<file path="config.mk">
export PLATFORM = ihp-sg13g2
export DESIGN_NAME = lifo_stack
export DESIGN_NICKNAME = d
export VERILOG_FILES = /design/src/rtl/lifo_stack.sv
export SDC_FILE = /design/constraint.sdc
export NUM_CORES = 1
export LEC_CHECK = 0
export BUFFER_PORTS_ARGS = -buffer_cell sg13g2_buf_2
export CORE_ASPECT_RATIO = 0.6
export CORE_UTILIZATION = 40
export DETAILED_ROUTE_END_ITERATION = 16
export GPL_TIMING_DRIVEN = 1
export SETUP_SLACK_MARGIN = 0.02
export SLEW_MARGIN = 20
export SYNTH_ARGS = -nofsm -noshare
export SYNTH_HDL_FRONTEND = slang
export SYNTH_SLANG_ARGS = --single-unit
export TNS_END_PERCENT = 100
</file>
<file path="constraint.sdc">
create_clock -name clk -period 3.8 [get_ports clk]
set_clock_uncertainty 0.2 [all_clocks]
set_input_delay 0.76 -clock clk [delete_from_list [all_inputs] [get_ports clk]]
set_output_delay 0.76 -clock clk [all_outputs]
set_load 0.02 [all_outputs]
</file>
<file path="src/rtl/lifo_stack.sv">
// Parametrised LIFO stack with registered occupancy, replace-on-push+pop,
// sticky error flags and flush. Define LIFO_STACK_WRAP_EN for ring-overwrite on push-when-full.
module lifo_stack #(
  parameter int DATA_W = 12,
  parameter int DEPTH  = 8,
  localparam int CNT_W = $clog2(DEPTH + 1)
) (
  input  logic              clk,
  input  logic              rst_n,
  input  logic              push,
  input  logic              pop,
  input  logic              flush,
  input  logic [DATA_W-1:0] push_data,
  output logic [DATA_W-1:0] tos_data,
  output logic [CNT_W-1:0]  count,
  output logic              empty,
  output logic              full,
  output logic              overflow,
  output logic              underflow
);

  localparam int IDX_W = $clog2(DEPTH);
  localparam int SUM_W = CNT_W + 1;

  logic [DATA_W-1:0] mem [DEPTH];
  logic [CNT_W-1:0]  cnt, cnt_next;
  logic              ovf_next, unf_next;
  logic              wr_en;
  logic [IDX_W-1:0]  wr_idx;
  logic [IDX_W-1:0]  push_idx, top_idx;
  logic [SUM_W-1:0]  base_ext, cnt_ext;

`ifdef LIFO_STACK_WRAP_EN
  logic [IDX_W-1:0]  base, base_next;
`else
  logic [IDX_W-1:0]  base;
  assign base = '0;
`endif

  // Sums never exceed 2*DEPTH-1, so one conditional subtract folds them into the ring.
  function automatic logic [IDX_W-1:0] ring(input logic [SUM_W-1:0] s);
    if (s >= SUM_W'(DEPTH))
      return IDX_W'(s - SUM_W'(DEPTH));
    return IDX_W'(s);
  endfunction

  assign base_ext = SUM_W'(base);
  assign cnt_ext  = SUM_W'(cnt);
  assign push_idx = ring(base_ext + cnt_ext);
  assign top_idx  = ring(base_ext + cnt_ext - SUM_W'(1));

  assign count    = cnt;
  assign empty    = (cnt == '0);
  assign full     = (cnt == CNT_W'(DEPTH));
  assign tos_data = (cnt != '0) ? mem[top_idx] : '0;

  always_comb begin
    cnt_next = cnt;
    ovf_next = overflow;
    unf_next = underflow;
    wr_en    = 1'b0;
    wr_idx   = push_idx;
`ifdef LIFO_STACK_WRAP_EN
    base_next = base;
`endif
    if (flush) begin
      cnt_next = '0;
      ovf_next = 1'b0;
      unf_next = 1'b0;
`ifdef LIFO_STACK_WRAP_EN
      base_next = '0;
`endif
    end else if (push && pop && !empty) begin
      wr_en  = 1'b1;
      wr_idx = top_idx;
    end else if (push && !full) begin
      // Also covers push+pop on an empty stack, which must not raise underflow.
      wr_en    = 1'b1;
      cnt_next = cnt + 1'b1;
    end else if (push) begin
`ifdef LIFO_STACK_WRAP_EN
      // When full, push_idx lands on the oldest slot; advancing base makes it the top.
      wr_en     = 1'b1;
      base_next = ring(base_ext + SUM_W'(1));
`else
      ovf_next = 1'b1;
`endif
    end else if (pop && !empty) begin
      cnt_next = cnt - 1'b1;
    end else if (pop) begin
      unf_next = 1'b1;
    end
  end

  always_ff @(posedge clk or negedge rst_n) begin
    if (!rst_n) begin
      cnt       <= '0;
      overflow  <= 1'b0;
      underflow <= 1'b0;
    end else begin
      cnt       <= cnt_next;
      overflow  <= ovf_next;
      underflow <= unf_next;
    end
  end

`ifdef LIFO_STACK_WRAP_EN
  always_ff @(posedge clk or negedge rst_n) begin
    if (!rst_n)
      base <= '0;
    else
      base <= base_next;
  end
`endif

  always_ff @(posedge clk) begin
    if (wr_en)
      mem[wr_idx] <= push_data;
  end

endmodule

</file>
; ---- Word-level counts from Yosys, hierarchy flattened
; Memories as Yosys holds them, arrays and structs flattened.
; Cells that the tools add are included.
[op_classes]
addsub = 5
magnitude_cmp = 2
n_eq_ne = 6
muxes = 29
n_reduce_logical = 14
[op_table]
columns = operator, count
row1 = 4-bit two-way mux, 5
row2 = 3-bit two-way mux, 6
row3 = 1-bit two-way mux, 17
row4 = 12-bit two-way mux, 1
row5 = "2-bit inequality test, second input constant", 3
row6 = 3-bit AND reduction, 2
row7 = "3-bit by 1-bit subtractor with 3-bit output, second input constant", 2
row8 = "5-bit by 4-bit greater-or-equal comparator with 1-bit output, second input constant", 1
row9 = 5-bit AND reduction, 1
row10 = "4-bit by 1-bit subtractor with 5-bit output, second input constant", 1
row11 = "4-bit by 1-bit adder with 4-bit output, second input constant", 1
row12 = "4-bit equality test, second input constant", 1
row13 = "4-bit greater-or-equal comparator, second input constant", 1
row14 = 1-bit logical AND, 4
row15 = 4-bit zero test, 1
row16 = 2-bit nonzero test, 2
row17 = 4-bit nonzero test, 1
row18 = "4-bit by 1-bit subtractor with 4-bit output, second input constant", 1
row19 = "3-bit by 1-bit inequality test with 1-bit output, second input constant", 1
row20 = 3-bit nonzero test, 1
row21 = 1-bit zero test, 2
row22 = "2-bit by 1-bit inequality test with 1-bit output, second input constant", 1
[word_totals]
reg_bits = 6
mem_bits_rw = 96
inputBits = 17
output_inout_bits = 20
word_cells = 60
memories = 1
[memory_table]
columns = memory, depth, word_bits, read_ports, rd_ports_with_merged_regs, wr, line_no
row1 = mem, 8, 12, 1, 0, 1, 25  ; logic [DATA_W-1:0] mem [DEPTH];

; ---- Longest topological paths before layout
; Gate-level depths: netlist of run 1.
[logic_depth]
depth_word = 8
depth_mapped = 8
mapped_depth_nobuf = 5

; ---- Worst setup path after synthesis of run 1
; OpenSTA, ideal clock, no wires.
[synth_path]
path_kind = reg2out
from = register cnt[1] (netlist: count[1])
to = output port tos_data[10]
arrival_time_ps = 1072
required_time_ps = 2840
slack_ps = 1768
stages_incl_launch_ff = 8
n_path_buf = 3
path_cell_list = dfrbpq_1 -> buf_8 -> buf_4 -> buf_4 -> nand2_1 -> nand3_1 -> o21ai_1 -> a221oi_1
[synth_via]
elab_chain_len = 6
elab_cells_between_ends = 9
classes_between = add/sub: 2 / order compare: 1 / mux: 4 / reduce/logical: 1 / memory: 1
[synth_rtl]
columns = item, line_no
row1 = from (decl), 26  ; logic [CNT_W-1:0] cnt, cnt_next;
row2 = from (signal assigned), 101  ; cnt <= cnt_next;
row3 = 4-bit by 1-bit subtractor with 5-bit output, 50  ; assign top_idx = ring(base_ext + cnt_ext - SUM_W'(1));
row4 = 5-bit by 4-bit greater-or-equal comparator with 1-bit output or 3-bit by 1-bit subtractor with 3-bit output (tied branches), "42, 43"
row5 = 1-bit two-way mux or 3-bit two-way mux (tied branches), 42  ; if (s >= SUM_W'(DEPTH))
row6 = 3-bit two-way mux, 44  ; return IDX_W'(s);
row7 = memory read 8 x 12 bit, --
row8 = 12-bit two-way mux (*), 55  ; assign tos_data = (cnt != '0) ? mem[top_idx] : '0;
row9 = to (decl), 14  ; output logic [DATA_W-1:0] tos_data,
; Every way passes the cells marked *; elsewhere a longest branch is shown, timed or not. The select of a mux whose other input is x is not followed.

; ---- Final worst setup path of run 1
[layout_path]
from = register cnt[1] (netlist: count[1])
to = output port tos_data[11]
; The elaborated chain is that of the path after synthesis.

==> results of run 1 <==
cell usage in the layout (no fill, tap or decap), drive strengths merged, types with 5 or more instances in the layout:
cell | netlist | routed
mux2 | 118 | 118
inv | 4 | 14
nand2b | 10 | 10
a22oi | 16 | 16
nor2 | 16 | 16
nor3 | 10 | 10
nand2 | 6 | 6
nand3 | 7 | 7
a21oi | 12 | 12
buf | 45 | 88
tiehi | 1 | 96
and3 | 7 | 7
a221oi | 5 | 5
dfrbpq | 102 | 102
nor2b | 10 | 10
mux4 | 5 | 5
o21ai | 22 | 22
per-layer routing:
layer / up-vias / GRT usage (%) / wire length, um
Metal2: 1474 / 13.9 / 7990
Metal3: 19 / 11.7 / 8420
Metal5: - / 0 / 0
Metal1: 1752 / - / -
Metal4: 0 / 0 / 81
power by group through the flow:
stage	registers [mW]	logic, mW	clock network, mW
after CTS	2.07	0.662	0.982
after detailed placement	2.08	0.655	0
after global placement	2.07	0.645	0
after global routing	2.09	0.720	1.03
final	2.06	0.653	0.968
after floorplan	2.03	0.534	0
worst paths after layout:
kind,start,to,slack [ns]
max in group asynchronous,rst_n,count[1]$_DFFE_PN0P_,2.88
min,overflow$_DFFE_PN0P_,overflow$_DFFE_PN0P_,0.08
max reg2reg,count[1]$_DFFE_PN0P_,mem[5][6]$_DFFE_PP_,1.67
max,count[1]$_DFFE_PN0P_,tos_data[11],1.08
min reg2reg,overflow$_DFFE_PN0P_,overflow$_DFFE_PN0P_,0.08
min in group asynchronous,rst_n,overflow$_DFFE_PN0P_,0.50
flip-flops by register name, indices dropped and copies added, names as in the netlist:
register,cells
mem,96
count,4
overflow,1
underflow,1
layout make-up:
type                       count  area, sq um  area share, %
sequential                   102         5000           46.2
multi-input combinational    262         3720           34.4
tie                           96          697           6.44
timing repair buffer          71          581           5.37
clock inverter                10         54.4          0.503
clock buffer                  17          749           6.93
inverter                       4         21.8          0.201
metrics by stage:
stage	setup WS, ns	util (%)	area, sq um	cells
after floorplan	1.77	-	10000	509
after global placement	1.45	44.9	10000	535
after detailed placement	1.39	44.9	10000	535
after CTS	1.05	48.5	10800	562
after global routing	0.954	48.5	10800	562
final	1.08	48.5	10800	562
kinds of logic (layout without fill, tap and decap cells):
logic type	count (synthesis)	in the layout	synth area share (%)
other	1	96	0.0778
buffers and inverters	49	102	6.57
and+or+nand+nor	81	81	8.30
muxes	123	123	25.0
DFF	102	102	53.5
xor gates and xnor gates	3	3	0.467
AOI/OAI and AO/OA	55	55	6.06
critical path, cell delays in order, from the launching register on:
cell,delay [ns]
dfrbpq_1,0.22
buf_1,0.19
buf_1,0.28
buf_1,0.27
mux4_1,0.29
mux2_1,0.12
buf_2,0.10
==> out/metrics.yaml, run 1 <==
status:
  status: "finished with violations"
  violations: "fanout limit"
sta:
  hold_violations: 0
  drv_slew: 0
  slew_headroom_pct: 80.0
  post-route-period-util_pct: 71.6
  setup_violations: 0
  finalCriticalPeriod_ns: 2.72
  worst_slew_pin_slew_ns: 0.501
  rsz0062_at_grt: "false"
  finalHoldWorstSlack_ns: 0.0818
  drv_fanout: 1
  setup-tns-final_ns: 0
  fmax_ghz: 0.368
setup_path:
  crit_arrival_ns: 1.76
  ff2ff_path_depth: 8
  crit_fanout: 8
  end_kind: "output pin"
  start_kind: "flop"
  worstPathRequired_ns: 2.84
  worstSetupPathType: "flop to output pin"
finish:
  drive_above_1_share_pct: 10.7
  area_growth_syn_to_layout_pct: 15.9
  final_net_count: 571
  n_fill_cell: 1244
  diodes: 0
global_route:
  antenna_found_initial: 0
  grt_usage_pct: 6.36
  grt_max_degree: 17
  grt_pass1_vias: 3584
  grt_overflow: 0
  grt_pass1_wl_um: 25400
floorplan:
  row_count: 30
  n_tap_cell: 0
  die_h_um: 153
  die_w_um: 232
  dieArea_sq_um: 35600
  ios: 37
  coreArea_sq_um: 22300
  initial_core_util_pct: 41.8
detailed_routing:
  vias: 3245
  routedWlPerCell_um: 29.3
  drcViolationCount: 0
  drtAntennaViolNets: 0
  first_pass_iters: 4
  via_per_inst: 5.77
  drtIter0Drc: 160
  drt-total-wl_um: 16500
clocking:
  htree_levels: 4
  cts-hold-fix-buffers: 0
  cts_made_buffers: 17
  cts_max_path_buffers: 2
  cts_resized: 0
  clock-sinks: 102
  clk_pin_slew_ns: 0.03
  post-cts-setup-buffer-count: 0
  cts_tree: "built"
  clk_latency_ns: 0.30
  root_buffer: "buf_8"
synth:
  synth_common_cells: "mux2_1 (118), dfrbpq_1 (102), o21ai_1 (22)"
  synth_area_sq_um: 9330
  synth-seq-area-share_pct: 53.5
  yosysTopAreaCell: "dfrbpq_1"
  ys_ff_latch: 102
  yosys_warnings: 1
  yosysMostFrequentCell: "mux2_1"
  syn_inst: 414
  synth_area_per_cell_sq_um: 22.5
  synth_ff_type: "dfrbpq_1"
  yosysUniqueCellTypes: 35
  yosys.area.top_type_share_pct: 53.5
  synth_area_leaders: "dfrbpq_1 (54%), mux2_1 (23%), o21ai_1 (2.1%), mux4_1 (2.0%), a22oi_1 (1.9%)"
hold_path:
  hold_depth: 2
  hp-class: "flop to flop"
power:
  seq_power_share_pct: 56.0
  irDropWorstVdd_mv: 3.13
  p_per_area_nw_per_um2: 340
  p_sw_mw: 0.736
  clkPwrFrac_pct: 26.3
  swShare_pct: 20.0
  leakage_nw: 783
  combPwrFrac_pct: 17.7
  internal_power_mw: 2.95
  p_total_mw: 3.68
place:
  place_hpwl_um: 12400
  port-buffer-count: 36
  gp_congestion: 0.467
run:
  max-cap-violations: 0
No activity file was read; power rests on OpenSTA's default activity.
==> run 2, diff against run 1 <==
- clock period: 3.8 -> 2.2 ns (I/O delays scaled with it)
==> run 2 against run 1 <==
The run still ends with fanout limit unresolved. Combinational power is 78% higher. Die area unchanged. Global-route usage is 0.17 points higher. Clock power grew 71%. Via count grew 4.3%. Core utilization rose by 0.51 points. Worst hold slack got worse by 0.00092 ns. Critical path depth increased by 1. Register-to-register slack worse by 1.3 ns. Critical path type unchanged.
==> out/metrics.yaml, run 2 (synthesized netlist as in run 1, its figures left out) <==
detailed_routing:
  drt-total-wl_um: 17000
  drt-metal2-wl_um: 8110
  via_per_inst: 5.96
  drtIter0Drc: 163
  routedWlPerCell_um: 29.9
  vias: 3383
  first_pass_iters: 4
  drtAntennaViolNets: 0
  wl_metal4_um: 82
  wl_metal3_um: 8760
  drcViolationCount: 0
global_route:
  antenna_found_initial: 0
  grt_pass1_wl_um: 26400
  grt_overflow: 0
  grt_usage_pct: 6.53
  grt_max_degree: 17
  grt_pass1_vias: 3804
hold_path:
  hold_depth: 2
  hp-class: "flop to flop"
setup_path:
  crit_arrival_ns: 1.37
  worstSetupPathType: "flop to output pin"
  worstPathRequired_ns: 1.56
  end_kind: "output pin"
  crit_fanout: 8
  ff2ff_path_depth: 8
  start_kind: "flop"
place:
  post-place-ws_ns: 0.326
  place_hpwl_um: 12800
  port-buffer-count: 36
  gp_congestion: 0.471
finish:
  drive_above_1_share_pct: 14.4
  final_common_cell: "mux2_1"
  largest_reg_flops: 96
  n_fill_cell: 1254
  final_net_count: 577
  area_growth_syn_to_layout_pct: 17.1
  diodes: 0
  regMostFlops: "mem"
  mostFrequentLayoutCells: "mux2_1 (118), dfrbpq_1 (101), tiehi (96)"
clocking:
  clk_latency_ns: 0.29
  cts_tree: "built"
  htree_levels: 4
  clk_pin_slew_ns: 0.03
  cts_max_path_buffers: 2
  post-cts-setup-buffer-count: 0
  clock-sinks: 102
  cts_made_buffers: 17
  root_buffer: "buf_8"
  cts-hold-fix-buffers: 0
sta:
  hold_violations: 0
  rsz0062_at_grt: "false"
  worst_slew_pin_slew_ns: 0.322
  setup_violations: 0
  finalCriticalPeriod_ns: 2.01
  finalHoldWorstSlack_ns: 0.0809
  slew_headroom_pct: 87.2
  fmax_ghz: 0.497
  post-route-period-util_pct: 91.5
  setup-tns-final_ns: 0
  layout_setup_ws_ns: 0.187
  drv_slew: 0
  drv_fanout: 1
floorplan:
  die_h_um: 153
  row_count: 30
  ios: 37
  dieArea_sq_um: 35600
  die_w_um: 232
  initial_core_util_pct: 41.8
  n_tap_cell: 0
  coreArea_sq_um: 22300
power:
  leakage_nw: 776
  p_per_area_nw_per_um2: 585
  p_total_mw: 6.39
  irDropWorstVdd_mv: 8.30
status:
  violations: "fanout limit"
  status: "finished with violations"
run:
  max-cap-violations: 0
-- run 2: final cells by class --
type	count	area (sq um)	share of cell area, %
clock buffers	17	749	6.86
clock inverters	10	54.4	0.498
inverters	4	21.8	0.199
multi-input cells	262	3730	34.2
flip-flops and latches	102	5000	45.7
tie cells	96	697	6.37
repair buffers	77	675	6.18
-- run 2: path summary, 6_finish.rpt --
check / from / end / slack (ns)
setup / recovery: count[1]$_DFFE_PN0P_ / tos_data[11] / 0.19
hold / removal: underflow$_DFFE_PN0P_ / underflow$_DFFE_PN0P_ / 0.08
setup reg to reg: count[1]$_DFFE_PN0P_ / mem[1][11]$_DFFE_PP_ / 0.40
hold reg to reg: underflow$_DFFE_PN0P_ / underflow$_DFFE_PN0P_ / 0.08
max in group asynchronous: rst_n / count[0]$_DFFE_PN0P_ / 1.60
min in group asynchronous: rst_n / overflow$_DFFE_PN0P_ / 0.18
-- run 2: critical path: stages (launching register included) --
cell      delay (ns)
dfrbpq_2        0.23
buf_4           0.14
buf_1           0.18
nand2b_1        0.10
o21ai_1         0.07
a21oi_1         0.11
mux2_1          0.14
buf_2           0.10
-- run 2: per-stage QoR --
step,utilization [%],instances,area [sq um]
2_1_floorplan,-,509,10000
3_3_place_gp,45.2,541,10100
3_5_place_dp,45.2,541,10100
4_1_cts,48.8,568,10900
5_1_grt,49.0,568,10900
6_report,49.0,568,10900
-- run 2: layer usage --
layer   up-vias  part of all wire (%)  track usage (%)
Metal5        -                 0.041                0
Metal4        4                  0.48                0
Metal3       31                    52             12.1
Metal2     1583                    48             14.1
Metal1     1765                     -                -
-- run 2: report_power, final --
part | switching, mW | internal [mW]
Clock | 0.557 | 1.10
Sequential | 0.220 | 3.36
Combinational | 0.512 | 0.646
-- run 2: what timing repair did --
item / CTS / global route
cloned: 0 / 0
endpoints found under the setup margin: 9 / 9
gates resized for setup: 4 / 12
pin swaps: 0 / 0
==> run 3, diff against run 2 <==
- CORE_UTILIZATION: 40 -> 33
==> run 3 against run 2 <==
The flow still finishes with violations (fanout limit). First-iteration DRC count shrank 21%. Fmax shrank 2.3%. Clock power is essentially flat. Count of clock-buffer cells in the layout is the same. Power is essentially flat. Routed wire length grew 0.29%. Sequential share of layout area grew 0.11 points. Critical endpoint is now tos_data[6]. Critical path type unchanged. Worst hold slack gained 0.00082 ns. Combinational power is essentially flat.
==> out/metrics.yaml, run 3 (synthesized netlist as in run 1, its figures left out) <==
status:
  status: "finished with violations"
  violations: "fanout limit"
sta:
  slew_headroom_pct: 86.7
  setup-tns-final_ns: 0
  layout_setup_ws_ns: 0.139
  post-route-period-util_pct: 93.7
  drv_slew: 0
  rsz0062_at_grt: "true"
  fmax_ghz: 0.485
  setup_violations: 0
  hold_violations: 0
  worst_slew_pin_slew_ns: 0.334
  drv_fanout: 1
  finalCriticalPeriod_ns: 2.06
hold_path:
  hp-start: "underflow$_DFFE_PN0P_"
  hp-class: "flop to flop"
detailed_routing:
  via_per_inst: 5.82
  routedWlPerCell_um: 30.0
  drtIter0Drc: 128
  vias: 3294
  drt-total-wl_um: 17000
  first_pass_iters: 4
  drtAntennaViolNets: 0
  drcViolationCount: 0
clocking:
  clk_pin_slew_ns: 0.03
  cts_tree: "built"
  cts_made_buffers: 17
  root_buffer: "buf_8"
  cts_max_path_buffers: 2
  htree_levels: 4
  clk_latency_ns: 0.30
  clock-sinks: 102
setup_path:
  crit_arrival_ns: 1.42
  startpoint: "count[0]$_DFFE_PN0P_"
  worstPathRequired_ns: 1.56
  crit_fanout: 8
  start_kind: "flop"
  worstSetupPathType: "flop to output pin"
  end_kind: "output pin"
  r2r-start: "count[0]$_DFFE_PN0P_"
power:
  irDropWorstVdd_mv: 19.8
  leakage_nw: 1120
  p_per_area_nw_per_um2: 586
global_route:
  grt_pass1_vias: 3614
  grt_overflow: 0
  grt_max_degree: 17
  antenna_found_initial: 0
  grt_usage_pct: 5.56
  grt_pass1_wl_um: 25800
finish:
  diodes: 0
  largest_reg_flops: 96
  final_common_cell: "mux2_1"
  area_growth_syn_to_layout_pct: 16.8
  drive_above_1_share_pct: 13.8
  regMostFlops: "mem"
  mostFrequentLayoutCells: "mux2_1 (118), dfrbpq_1 (101), tiehi (96)"
  final_net_count: 575
  n_fill_cell: 1678
floorplan:
  n_tap_cell: 0
  die_w_um: 252
  dieArea_sq_um: 41700
  coreArea_sq_um: 27800
  ios: 37
  initial_core_util_pct: 33.5
  die_h_um: 165
  row_count: 34
run:
  max-cap-violations: 0
place:
  port-buffer-count: 36
  gp_congestion: 0.466
  post-place-ws_ns: 0.344
  place_hpwl_um: 12700
-- run 3: cell types whose count changed in the layout (fill, tap and decap cells not counted) --
cell     delta
nor2b_2     -1
buf_2       -1
nor2b_1     +1
buf_4       -3
buf_1       +1
buf_8       +1
-- run 3: what timing repair did --
action	4_1_cts	5_1_grt
setup buffers	0	0
endpoints found under the setup margin	1	12
hold buffers	0	0
gates resized for setup	1	8
-- run 3: layout make-up --
class | count | area [sq um] | share of cell area [%]
clock buffer | 17 | 749 | 6.87
multi-input combinational | 262 | 3730 | 34.2
clock inverter | 10 | 54.4 | 0.499
inverter | 4 | 21.8 | 0.200
tie | 96 | 697 | 6.39
timing repair buffer | 75 | 653 | 5.99
sequential | 102 | 5000 | 45.8
-- run 3: per-stage QoR --
stage	cell area (sq um)	utilization (%)	power (mW)	std cells	hold WS (ns)
2_1_floorplan	10000	-	4.44	509	0.0966
3_3_place_gp	10100	36.2	4.70	539	0.0746
3_5_place_dp	10100	36.2	4.75	539	0.0777
4_1_cts	10900	39.1	6.43	566	0.0859
5_1_grt	10900	39.2	6.66	566	0.105
6_report	10900	39.2	6.39	566	0.0817
-- run 3: final timing paths --
check	cells past startpoint	to	slack, ns
setup / recovery	7	tos_data[6]	0.14
setup reg to reg	7	mem[6][1]$_DFFE_PP_	0.36
max in group asynchronous	1	count[0]$_DFFE_PN0P_	1.60
hold / removal	2	underflow$_DFFE_PN0P_	0.08
hold reg to reg	2	underflow$_DFFE_PN0P_	0.08
min in group asynchronous	1	count[1]$_DFFE_PN0P_	0.18
-- run 3: critical path, cell delays in order (launching register included) --
cell	delay [ns]
dfrbpq_1	0.27
buf_2	0.17
buf_2	0.14
buf_4	0.14
a221oi_1	0.05
a21oi_1	0.11
mux2_1	0.13
buf_2	0.11
-- run 3: layer usage --
layer | wire [um] | global-route usage (%)
Metal5 | 0 | 0
Metal4 | 148 | 0
Metal3 | 8390 | 9.85
Metal2 | 8470 | 12.7
-- run 3: report_power, final --
part / internal, mW / switching, mW
clock network: 1.10 / 0.564
registers: 3.35 / 0.215
logic: 0.645 / 0.510
total: 5.10 / 1.29
